==> src/rtl/i3c_data_tobus_fifo.sv <==
// rtl/i3c_data_tobus_fifo.sv - to-bus byte FIFO from system writes to the I3C engine
module i3c_data_tobus_fifo #(
    parameter int BITS = 3
) (
    input  logic       CLK,
    input  logic       RST,
    input  logic       tb_wr_valid,
    input  logic [7:0] tb_wr_data,
    input  logic       tb_wr_end,
    output logic       tb_wr_full,
    input  logic       tb_flush,
    input  logic [1:0] tx_trig,
    output logic       int_tx,
    output logic [4:0] avail_byte_cnt,
    output logic [7:0] tb_datab,
    output logic       tb_end,
    output logic       tb_datab_ready,
    input  logic       tb_datab_ack,
    input  logic       tb_datab_req,
    output logic       set_tb_orun,
    input  logic       clear_tb_orun,
    output logic       set_tb_urun,
    input  logic       clear_tb_urun
);

    localparam int DEPTH = 1 << BITS;
    localparam logic [BITS:0] IDX_ONE = 1;
    localparam logic [4:0] TH_QUARTER = 5'(DEPTH / 4);
    localparam logic [4:0] TH_HALF    = 5'(DEPTH / 2);
    localparam logic [4:0] TH_3QUART  = 5'((3 * DEPTH) / 4);

    logic [8:0]    mem [DEPTH];
    logic [BITS:0] widx;
    logic [BITS:0] ridx;
    logic [BITS:0] diff;
    logic          empty;
    logic          full;
    logic          push;
    logic          pop;

    // Wrap bit distinguishes full from empty when the low index bits match.
    assign empty = (widx == ridx);
    assign full  = (widx[BITS] != ridx[BITS]) && (widx[BITS-1:0] == ridx[BITS-1:0]);
    assign diff  = widx - ridx;
    assign push  = tb_wr_valid & ~full & ~tb_flush;
    assign pop   = tb_datab_ack & ~empty & ~tb_flush;

    assign avail_byte_cnt = 5'(diff);
    assign tb_wr_full     = full;
    assign tb_datab_ready = ~empty;
    assign {tb_end, tb_datab} = mem[ridx[BITS-1:0]];

    always_comb begin
        int_tx = 1'b0;
        case (tx_trig)
            2'b00:   int_tx = (avail_byte_cnt == 5'd0);
            2'b01:   int_tx = (avail_byte_cnt <= TH_QUARTER);
            2'b10:   int_tx = (avail_byte_cnt <= TH_HALF);
            default: int_tx = (avail_byte_cnt <= TH_3QUART);
        endcase
    end

    always_ff @(posedge CLK or posedge RST) begin
        if (RST) begin
            widx        <= '0;
            ridx        <= '0;
            set_tb_orun <= 1'b0;
            set_tb_urun <= 1'b0;
            for (int i = 0; i < DEPTH; i++) begin
                mem[i] <= '0;
            end
        end else begin
            if (tb_flush) begin
                widx <= '0;
                ridx <= '0;
            end else begin
                if (push) begin
                    mem[widx[BITS-1:0]] <= {tb_wr_end, tb_wr_data};
                    widx <= widx + IDX_ONE;
                end
                if (pop) begin
                    ridx <= ridx + IDX_ONE;
                end
            end
            // Set beats clear when both happen in the same cycle.
            set_tb_orun <= (set_tb_orun & ~clear_tb_orun) | (tb_wr_valid & full & ~tb_flush);
            set_tb_urun <= (set_tb_urun & ~clear_tb_urun) | (tb_datab_req & empty);
        end
    end

endmodule

==> config.mk <==
export PLATFORM = asap7
export DESIGN_NAME = i3c_data_tobus_fifo
export DESIGN_NICKNAME = d
export VERILOG_FILES = /design/src/rtl/i3c_data_tobus_fifo.sv
export SDC_FILE = /design/constraint.sdc
export NUM_CORES = 1
export LEC_CHECK = 0
export ABC_CLOCK_PERIOD_IN_PS = 700
export BUFFER_PORTS_ARGS = -buffer_cell BUFx2_ASAP7_75t_R
export CAP_MARGIN = 20
export CORE_ASPECT_RATIO = 1.75
export CORE_UTILIZATION = 35
export CORNER = TC
export DETAILED_ROUTE_END_ITERATION = 8
export PLACE_DENSITY = 0.57
export REMOVE_ABC_BUFFERS = 1
export SYNTH_ARGS = -nofsm -noshare
export SYNTH_HDL_FRONTEND = slang
export SYNTH_SLANG_ARGS = --single-unit
==> constraint.sdc <==
# times in ps, capacitances in fF
create_clock -name CLK -period 700 [get_ports CLK]
set_input_delay 105 -clock CLK [delete_from_list [all_inputs] [get_ports CLK]]
set_output_delay 105 -clock CLK [all_outputs]
set_load 0.5 [all_outputs]
==> results by group, run 1 <==
Run status
  – Outcome: finished clean

Setup path
  – Startpoint types: register
  – Crit path max-delay family: buffers and inverters
  – CP max stage delay: 88 ps
  – Worst Path Buf+Inv: 3
  – Worst EP required: 595 ps
  – Worst r2r path cells: 6
  – Number of stages on the worst setup path: 8
  – Worst Setup Path Type: register to primary output
  – R2r startpoint: widx[2]
  – R2R Path End: widx[3]
  – Crit path DAT: 462 ps
  – Reg-to-reg setup timing slack: 268 ps
  – CP Cell Sequence: BUFx3 > INVx1 > AND2x2 > FAx1 > OA21x2 > MAJx2 > NOR2x1 > BUFx2
  – CP endpoint kind: primary output
  – Critical Path Sink: int_tx
  – CP max FO: 38
  – Crit-path slowest cell: INVx1
  – Crit. Startpoint: ridx[0]

STA
  – Setup Skew: 5.325 ps
  – Hold Fails Final Rpt: 0
  – RSZ-0062 raised after global routing: false
  – Min cycle time layout: 566.6 ps
  – Period utilization: 80.95%
  – Final Max Slew Viols: 0
  – Setup_tns: 0 ps
  – Slew @ Worst Pin: 212.7 ps
  – Max Freq: 1.765 GHz
  – Relative slew slack: 33.52%
  – Setup Viol. Count Final: 0

Clocking
  – Max Root-Sink Buffers: 2
  – H-tree level count: 3
  – Root buffer cell: BUFx4
  – CTS tree: built
  – Hold_buf cts: 0
  – Worst-path clk slew: 27 ps
  – Post-CTS setup buffer count: 0
  – TritonCTS buffer count: 9
  – Clk sinks: 82
  – Clock Latency Late Sink: 66 ps
  – Post-CTS sizing: 0

Detailed routing
  – DR WL M4: 89 um
  – Vias: 4654
  – Routed wire per std cell: 2.108 um
  – Total Wirelength: 1497 um
  – Remaining antenna violation count: 0
  – Vias per cell: 6.555
  – Iter 0 DRT Violations: 114
  – 1st-pass router iterations: 3
  – M2 Wirelength: 540 um
  – Drt drc: 0
  – WL M3: 823 um

Synthesis
  – Cells after Synth: 473
  – Async S/R FF share, synth: 100.0%
  – Top-count cell post-synth: OA21x2
  – Syn. warnings: 1
  – Top cells by area, synth: DFFASRHQNx1 (46%), OA21x2 (14%), NAND2x1 (9.5%), AO21x1 (5.2%), OA211x2 (4.9%)
  – Seq cells post-synth: 82
  – Top FF cell, synth: DFFASRHQNx1
  – Netlist Area Pre-Place: 67.30 um2
  – Post-Syn Area per Cell: 0.1423 um2
  – Post-synth top area share: 46.19%
  – Cell taking the most area after synthesis: DFFASRHQNx1
  – Synth top cells by count: OA21x2 (90), DFFASRHQNx1 (82), NAND2x1 (73)
  – Seq/Total Area, Yosys: 46.19%
  – Distinct cells, synth: 36

Power and ir drop
  – P_leak: 56.28 nW
  – Worst vdd ir: 1214 uV
  – Pwr Density: 4699 nW/um2

Die
  – Die footprint: 253.9 um2
  – Core footprint: 188.5 um2
  – Starting Density: 35.70%
  – Die width: 12.48 um
  – Number of cell rows: 67
  – I/O pins: 38
  – DIE HEIGHT: 20.34 um

Job
  – Max-cap violations: 0

Global route
  – Total GRT Usage: 7.444%
  – Pin count of the biggest net entering global routing: 64
  – Global-route wire length before repair: 2319 um
  – Grt ovf: 0
  – Number of global-route vias before repair: 4458

Layout
  – Ant diodes: 0
  – Area Growth Syn to Fin: 14.17%
  – Share of cells above drive strength 1: 34.55%
  – Nets: 591
  – Fin cells: 710

Placement
  – Routability Congestion: 0.5455
  – Number of I/O port buffers: 36
  – Dpl cells: 694
  – Dpl hpwl: 971.8 um

Worst hold path
  – Hold Crit Class: input port to register
==> worst min-delay path by stage <==
stage,startpoint,endpoint,cells past startpoint
final,clear_tb_urun,set_tb_urun,2
after global routing,clear_tb_urun,set_tb_urun,2
after CTS,clear_tb_urun,set_tb_urun,2
after detailed placement,set_tb_urun,set_tb_urun,1
after global placement,set_tb_urun,set_tb_urun,1
after floorplan,set_tb_urun,set_tb_urun,1
==> layer usage <==
metal	up-vias	global-route usage [%]	part of all wire, %
M1	1714	-	-
M2	2727	15.84	36
M3	182	16.27	55
M4	31	1.251	5.9
M5	0	2.695	2.9
M6	0	0	0
M7	-	0	0
==> report_power, final <==
group          internal, mW  switching, mW  total (mW)
clock                0.0517         0.0482      0.0999
combinational        0.0647         0.0492       0.114
sequential            0.135         0.0122       0.147
==> layout make-up <==
class                           count  area [um2]
Clock buffer                       14       1.881
Clock inverter                      2      0.1604
Fill cell                         962       111.7
Inverter                           52       2.304
Multi-Input combinational cell    302       30.75
Sequential cell                    82       31.08
Tap cell                          134       3.907
Tie cell                           83       3.630
Timing Repair Buffer               41       3.120
==> kinds of logic (layout without fill, tap and decap cells) <==
| logic type | after synthesis | after routing | share of synthesized area (%) |
|---|---|---|---|
| and+or+nand+nor | 125 | 125 | 17.68 |
| buffers and inverters | 87 | 109 | 7.994 |
| xor gates and xnor gates | 8 | 8 | 1.906 |
| DFF | 82 | 82 | 46.19 |
| AOI/OAI and AO/OA | 167 | 167 | 25.61 |
| other | 2 | 83 | 0.1300 |
| adders and majority gates | 2 | 2 | 0.4983 |
==> stage by stage <==
stage	instance area [um2]	hold slack (ps)	setup slack (ps)	total power, mW	util (%)
6_report	76.84	42.23	133.4	0.3611	40.75
5_1_grt	76.84	38.70	112.3	0.3740	40.75
4_1_cts	76.84	40.22	133.8	0.3630	40.75
3_5_place_dp	74.80	56.63	210.3	0.2643	39.67
3_3_place_gp	74.80	56.72	214.0	0.2638	39.67
2_1_floorplan	67.75	54.71	115.8	0.2414	-
==> cells in the final DEF, fill, tap and decap left out, drive strengths merged, types with 2 or more instances in the layout <==
master	Yosys	layout
OR3	10	10
DFFASRHQN	82	82
AND2	4	4
INV	52	54
BUF	35	55
OA21	90	90
AO21	40	40
AND3	6	6
OAI21	3	3
XOR2	4	4
XNOR2	4	4
OR4	11	11
TIEHI	1	82
NAND2	80	80
AND5	7	7
NOR2	2	2
OA211	28	28
==> registers in the layout, indices dropped and copies added (netlist names) <==
| register | flops |
|---|---|
| mem | 72 |
| ridx | 4 |
| widx | 4 |
| set_tb_urun | 1 |
| set_tb_orun | 1 |
Note: power is estimated with default switching activity, not from simulation.
==> run 2: changes to the inputs <==
--- a/config.mk
+++ b/config.mk
@@ -5,7 +5,8 @@
 export SDC_FILE = /design/constraint.sdc
 export NUM_CORES = 1
 export LEC_CHECK = 0
-export ABC_CLOCK_PERIOD_IN_PS = 700
+export ABC_AREA = 1
+export ABC_CLOCK_PERIOD_IN_PS = 590
 export BUFFER_PORTS_ARGS = -buffer_cell BUFx2_ASAP7_75t_R
 export CAP_MARGIN = 20
 export CORE_ASPECT_RATIO = 1.75
==> constraint.sdc (replaced) <==
# times in ps, capacitances in fF
create_clock -name CLK -period 590 [get_ports CLK]
set_input_delay 88.5 -clock CLK [delete_from_list [all_inputs] [get_ports CLK]]
set_output_delay 88.5 -clock CLK [all_outputs]
set_load 0.5 [all_outputs]
==> results by group, run 2 <==
Layout
  – Area Growth Syn to Fin: 9.449%
  – Largest register FFs: 72 (unchanged)
  – Nets: 698 (+18%)
  – Fin cells: 833 (+17%)
  – Top flop regs: mem x72, ridx x4, widx x4
  – FILL cells: 1191 (+24%)
  – Area occupied by multi-input gates: 43.61 um2 (+42%)
  – Final Core Density: 38.86% (-1.9 points)
  – Ant diodes: 0 (unchanged)
  – Share of cells above drive strength 1: 16.98% (-18 points)
  – Final Instance Area: 91.36 um2 (+19%)
  – Most flops, register: mem
  – Most frequent cells in the layout: DFFASRHQNx1 (82), TIEHIx1 (82), INVx1 (78), OAI21x1 (77), NAND2x1 (76)
  – Register Area: 31.08 um2 (unchanged)

Clocking
  – TritonCTS buffer count: 9 (unchanged)
  – CTS tree: built
  – Max Root-Sink Buffers: 2 (unchanged)
  – Clock Latency Late Sink: 67 ps (+2 ps)
  – Post-CTS sizing: 0 (unchanged)
  – Hold_buf cts: 0 (unchanged)
  – H-tree level count: 3 (unchanged)
  – Root buffer cell: BUFx4
  – Clk sinks: 82 (unchanged)
  – Post-CTS setup buffer count: 0 (unchanged)
  – Worst-path clk slew: 28 ps (about the same)

Global route
  – Number of global-route vias before repair: 5152 (+16%)
  – Grt ovf: 0 (unchanged)
  – Pin count of the biggest net entering global routing: 52 (-19%)
  – Global-route wire length before repair: 2751 um (+19%)
  – Total GRT Usage: 7.328% (-0.12 points)

Detailed routing
  – Vias per cell: 6.342 (-3.2%)
  – Iter 0 DRT Violations: 107 (-6.1%)
  – 1st-pass router iterations: 3 (unchanged)
  – Remaining antenna violation count: 0 (unchanged)
  – Drt drc: 0 (unchanged)
  – Routed wire per std cell: 2.104 um (-0.19%)
  – Vias: 5283 (+14%)
  – Total Wirelength: 1753 um (+17%)

Setup path
  – CP Cell Sequence: BUFx3 > NOR2x1 > FAx1 > NAND2x1 > NAND2x1 > MAJx2 > NOR2x1 > BUFx2
  – Reg-to-reg setup timing slack: 159 ps (-109 ps)
  – Worst EP required: 501 ps (-94 ps)
  – Startpoint types: register
  – Number of stages on the worst setup path: 8 (unchanged)
  – CP max stage delay: 70 ps (-18 ps)
  – R2R Path End: mem[71]
  – Crit path DAT: 412 ps (-50 ps)
  – CP max FO: 41 (+7.9%)
  – R2r startpoint: ridx[0]
  – Worst Setup Path Type: register to primary output
  – CP endpoint kind: primary output
  – Crit path max-delay family: adder cells
  – Crit-path slowest cell: FAx1
  – Worst r2r path cells: 8 (+2)
  – Worst Path Buf+Inv: 2 (-1)

Synthesis
  – Synth top cells by count: DFFASRHQNx1 (82), INVx1 (79), OAI21x1 (77)
  – Seq cells post-synth: 82 (unchanged)
  – Cell taking the most area after synthesis: DFFASRHQNx1
  – Post-synth top area share: 37.24% (-8.9 points)
  – Netlist Area Pre-Place: 83.47 um2 (+24%)
  – Post-Syn Area per Cell: 0.1410 um2 (-0.90%)
  – Distinct cells, synth: 30 (-17%)
  – Top cells by area, synth: DFFASRHQNx1 (37%), NAND3x1 (12%), OAI21x1 (11%), NAND2x1 (8.0%), AO21x1 (7.7%)
  – Async S/R FF share, synth: 100.0% (unchanged)
  – Cells after Synth: 592 (+25%)
  – Top FF cell, synth: DFFASRHQNx1
  – Seq/Total Area, Yosys: 37.24% (-8.9 points)
  – Syn. warnings: 1 (unchanged)
  – Top-count cell post-synth: DFFASRHQNx1

Placement
  – Cell Area, Placed: 89.61 um2 (+20%)
  – Dpl hpwl: 1147 um (+18%)
  – Dpl cells: 817 (+18%)
  – Number of I/O port buffers: 36 (unchanged)
  – Routability Congestion: 0.5201 (-4.7%)

STA
  – Hold Fails Final Rpt: 0 (unchanged)
  – Setup Viol. Count Final: 0 (unchanged)
  – Relative slew slack: 19.22% (-14 points)
  – Min cycle time layout: 500.2 ps
  – Period utilization: 84.78%
  – RSZ-0062 raised after global routing: false
  – Hold WS: 39.59 ps (-2.642 ps)
  – Setup Skew: 5.121 ps (-0.2040 ps)
  – Final Max Slew Viols: 0 (unchanged)
  – Max Freq: 1.999 GHz
  – Slew @ Worst Pin: 258.5 ps (+45.75 ps)

Power and ir drop
  – Tot Pwr: 0.6791 mW (+88%)
  – Worst vdd ir: 1956 uV (+61%)
  – P_leak: 57.00 nW (+1.3%)
  – Pwr Density: 7434 nW/um2 (+58%)

Die
  – Die footprint: 306.7 um2 (+21%)
  – I/O pins: 38 (unchanged)
  – Number of cell rows: 75 (+12%)
  – Core footprint: 235.1 um2 (+25%)
  – Starting Density: 35.50% (-0.19 points)
  – DIE HEIGHT: 22.43 um (+10%)
  – Die width: 13.67 um (+9.5%)

Worst hold path
  – HP Start: tb_flush
  – Hold Crit Class: input port to register
  – WHS Endpoint: ridx[0]
  – Worst hold path cell count: 2 (unchanged)

Job
  – Max-cap violations: 0 (unchanged)

Run status
  – Outcome: finished clean
-- run 2: worst max-delay path by stage --
stage | from | endpoint | slack [ps]
global route | ridx[0] | int_tx | 67
finish | ridx[0] | int_tx | 90
detailed placement | ridx[0] | widx[1] | 165
global placement | ridx[0] | widx[1] | 171
floorplan | ridx[0] | widx[1] | -2
CTS | ridx[1] | int_tx | 87
-- run 2: layout make-up --
type	count	share of cell area [%]
clock buffers	11	1.452
clock inverters	5	0.4628
inverters	84	4.117
multi-input cells	376	47.73
flip-flops and latches	82	34.02
well taps	150	4.788
tie cells	83	3.974
repair buffers	42	3.447
-- run 2: routing by layer --
layer | share of wire, % | global-route usage, % | vias up | wire length, um
M7 | 0 | 0 | - | 0
M6 | 0 | 0 | 0 | 0
M5 | 2.1 | 1.990 | 0 | 36
M4 | 6.0 | 1.637 | 25 | 106
M3 | 58 | 16.90 | 181 | 1016
M2 | 34 | 14.71 | 3095 | 594
M1 | - | - | 1982 | -
-- run 2: power breakdown --
part	internal (mW)	leakage [nW]	switching, mW
Combinational	0.135	41.6	0.206
Clock	0.0457	2.17	0.0625
Sequential	0.199	13.2	0.0321
-- run 2: cells by family (layout without fill, tap and decap cells) --
group,Yosys count,count (layout),share of synthesized area (%)
and+or+nand+nor,196,196,28.93
AOI/OAI and AO/OA,168,168,21.00
buffers and inverters,132,142,10.41
DFF,82,82,37.24
xor gates and xnor gates,10,10,1.921
adders and majority gates,2,2,0.4017
other,2,83,0.1048
-- run 2: through the flow --
| stage | setup TNS, ps | setup slack [ps] |
|---|---|---|
| finish | 0 | 89.77 |
| global route | 0 | 66.59 |
| CTS | 0 | 87.37 |
| detailed placement | 0 | 164.7 |
| global placement | 0 | 171.5 |
| floorplan | -1.682 | -1.682 |
==> run 3: changes to the inputs <==
--- a/config.mk
+++ b/config.mk
@@ -6,7 +6,7 @@
 export NUM_CORES = 1
 export LEC_CHECK = 0
 export ABC_AREA = 1
-export ABC_CLOCK_PERIOD_IN_PS = 590
+export ABC_CLOCK_PERIOD_IN_PS = 510
 export BUFFER_PORTS_ARGS = -buffer_cell BUFx2_ASAP7_75t_R
 export CAP_MARGIN = 20
 export CORE_ASPECT_RATIO = 1.75
==> constraint.sdc (replaced) <==
# times in ps, capacitances in fF
create_clock -name CLK -period 510 [get_ports CLK]
set_input_delay 76.5 -clock CLK [delete_from_list [all_inputs] [get_ports CLK]]
set_output_delay 76.5 -clock CLK [all_outputs]
set_load 0.5 [all_outputs]
==> results by group, run 3 (synthesis results as in run 2) <==
Detailed routing
  – 1st-pass router iterations: 4 (+1)
  – Vias per cell: 6.392 (+0.79%)
  – Drt drc: 0 (unchanged)
  – Iter 0 DRT Violations: 98 (-8.4%)
  – Remaining antenna violation count: 0 (unchanged)
  – Total Wirelength: 1798 um (+2.6%)
  – Routed wire per std cell: 2.135 um (+1.5%)
  – Vias: 5382 (+1.9%)

Setup path
  – Worst Setup Path Type: register to primary output
  – Crit-path slowest cell: DFFASRHQNx1
  – CP Cell Sequence: INVx2 > FAx1 > NAND2x1 > NAND2x1 > MAJx2 > NOR2x1 > BUFx2
  – CP endpoint kind: primary output
  – Crit path max-delay family: flip-flops
  – Crit path DAT: 405 ps (-7 ps)
  – CP max stage delay: 111 ps (+41 ps)
  – R2r startpoint: ridx[1]
  – Startpoint types: register
  – Worst Path Buf+Inv: 2 (unchanged)
  – CP max FO: 13 (-68%)
  – Crit. Startpoint: ridx[1]
  – Most frequent CP cell: NAND2x1
  – Worst EP required: 434 ps (-68 ps)

Placement
  – Dpl hpwl: 1155 um (+0.63%)
  – Routability Congestion: 0.5360 (+3.1%)
  – Number of I/O port buffers: 36 (unchanged)
  – Dpl cells: 826 (+1.1%)

STA
  – Final Max Slew Viols: 0 (unchanged)
  – Min cycle time layout: 481.4 ps
  – Setup Viol. Count Final: 0 (unchanged)
  – Period utilization: 94.38%
  – Slew @ Worst Pin: 226.9 ps (-31.54 ps)
  – Setup Skew: 4.881 ps (-0.2407 ps)
  – Setup_tns: 0 ps (unchanged)
  – RSZ-0062 raised after global routing: false
  – Hold WS: 29.14 ps (-10.45 ps)
  – Max Freq: 2.077 GHz
  – Relative slew slack: 29.08% (+9.9 points)
  – Hold Fails Final Rpt: 0 (unchanged)

Die
  – Die footprint: 306.7 um2 (unchanged)
  – Die width: 13.67 um (unchanged)
  – DIE HEIGHT: 22.43 um (unchanged)
  – Starting Density: 35.50% (unchanged)
  – Number of cell rows: 75 (unchanged)
  – Core footprint: 235.1 um2 (unchanged)
  – I/O pins: 38 (unchanged)

Clocking
  – Clk sinks: 82 (unchanged)
  – TritonCTS buffer count: 9 (unchanged)
  – Root buffer cell: BUFx4
  – H-tree level count: 3 (unchanged)
  – Hold_buf cts: 0 (unchanged)
  – Post-CTS setup buffer count: 0 (unchanged)
  – Clock Latency Late Sink: 66 ps (about the same)
  – Post-CTS sizing: 1 (+1)
  – CTS tree: built
  – Worst-path clk slew: 26 ps (about the same)
  – Max Root-Sink Buffers: 2 (unchanged)

Global route
  – Grt ovf: 0 (unchanged)
  – Number of global-route vias before repair: 5184 (+0.62%)
  – Pin count of the biggest net entering global routing: 49 (-5.8%)
  – Global-route wire length before repair: 2811 um (+2.2%)
  – Total GRT Usage: 7.462% (+0.13 points)

Layout
  – Top flop regs: mem x72, ridx x4, widx x4
  – FILL cells: 1187 (-0.34%)
  – Most flops, register: mem
  – Ant diodes: 0 (unchanged)
  – Nets: 707 (+1.3%)
  – Area Growth Syn to Fin: 10.97%
  – Largest register FFs: 72 (unchanged)
  – Most frequent cells in the layout: DFFASRHQNx1 (82), TIEHIx1 (82), INVx1 (77), OAI21x1 (77), NAND2x1 (76)
  – Fin cells: 842 (+1.1%)
  – Share of cells above drive strength 1: 18.21% (+1.2 points)

Worst hold path
  – HP Start: clear_tb_orun
  – Hold Crit Class: input port to register

Power and ir drop
  – Pwr Density: 8601 nW/um2 (+16%)
  – Worst vdd ir: 2690 uV (+38%)
  – P_leak: 59.57 nW (+4.5%)

Job
  – Max-cap violations: 0 (unchanged)

Run status
  – Outcome: finished clean
## run 3: routing by layer
layer,routed length [um],track usage (%),vias up
M1,-,-,2000
M2,660,16.24,3121
M3,973,16.22,235
M4,128,1.637,26
M5,36,2.043,0
M6,0,0,0
M7,0,0,-
## run 3: path summary, 6_finish.rpt
path                       cells past startpoint           to  slack [ps]
min reg2reg                                    1       mem[0]          56
max                                            7       int_tx          29
min in group asynchronous                      2  set_tb_urun          64
max reg2reg                                    7      mem[19]         114
min                                            3  set_tb_orun          29
max in group asynchronous                      3      mem[55]         328
## run 3: worst min-delay path: cells and delay by family
family,cells,cell delay [ps]
AOI/OAI and AO/OA,1,18
buffers and inverters,2,19
## run 3: final cells by class
type	count	area (um2)	area share, %
Clock buffer	16	1.925	2.078
Inverter	84	3.776	4.077
Multi-Input combinational cell	376	43.61	47.08
Tap cell	150	4.374	4.722
Timing Repair Buffer	51	4.228	4.565
Sequential cell	82	31.08	33.56
Tie cell	83	3.630	3.919
## run 3: metrics by stage
step	area, um2	worst slack, ps	util, %	total power [mW]
after global routing	92.63	10.85	39.40	0.8316
final	92.63	28.64	39.40	0.7966
after detailed placement	90.69	75.62	38.57	0.6720
after global placement	90.69	81.74	38.57	0.6683
after floorplan	82.07	-81.68	-	0.5862
after CTS	92.63	29.43	39.40	0.8040
## run 3: power by group
part	switching, mW	total, mW	internal, mW
Combinational	0.235	0.395	0.159
Sequential	0.0389	0.269	0.230
Clock	0.0646	0.133	0.0685
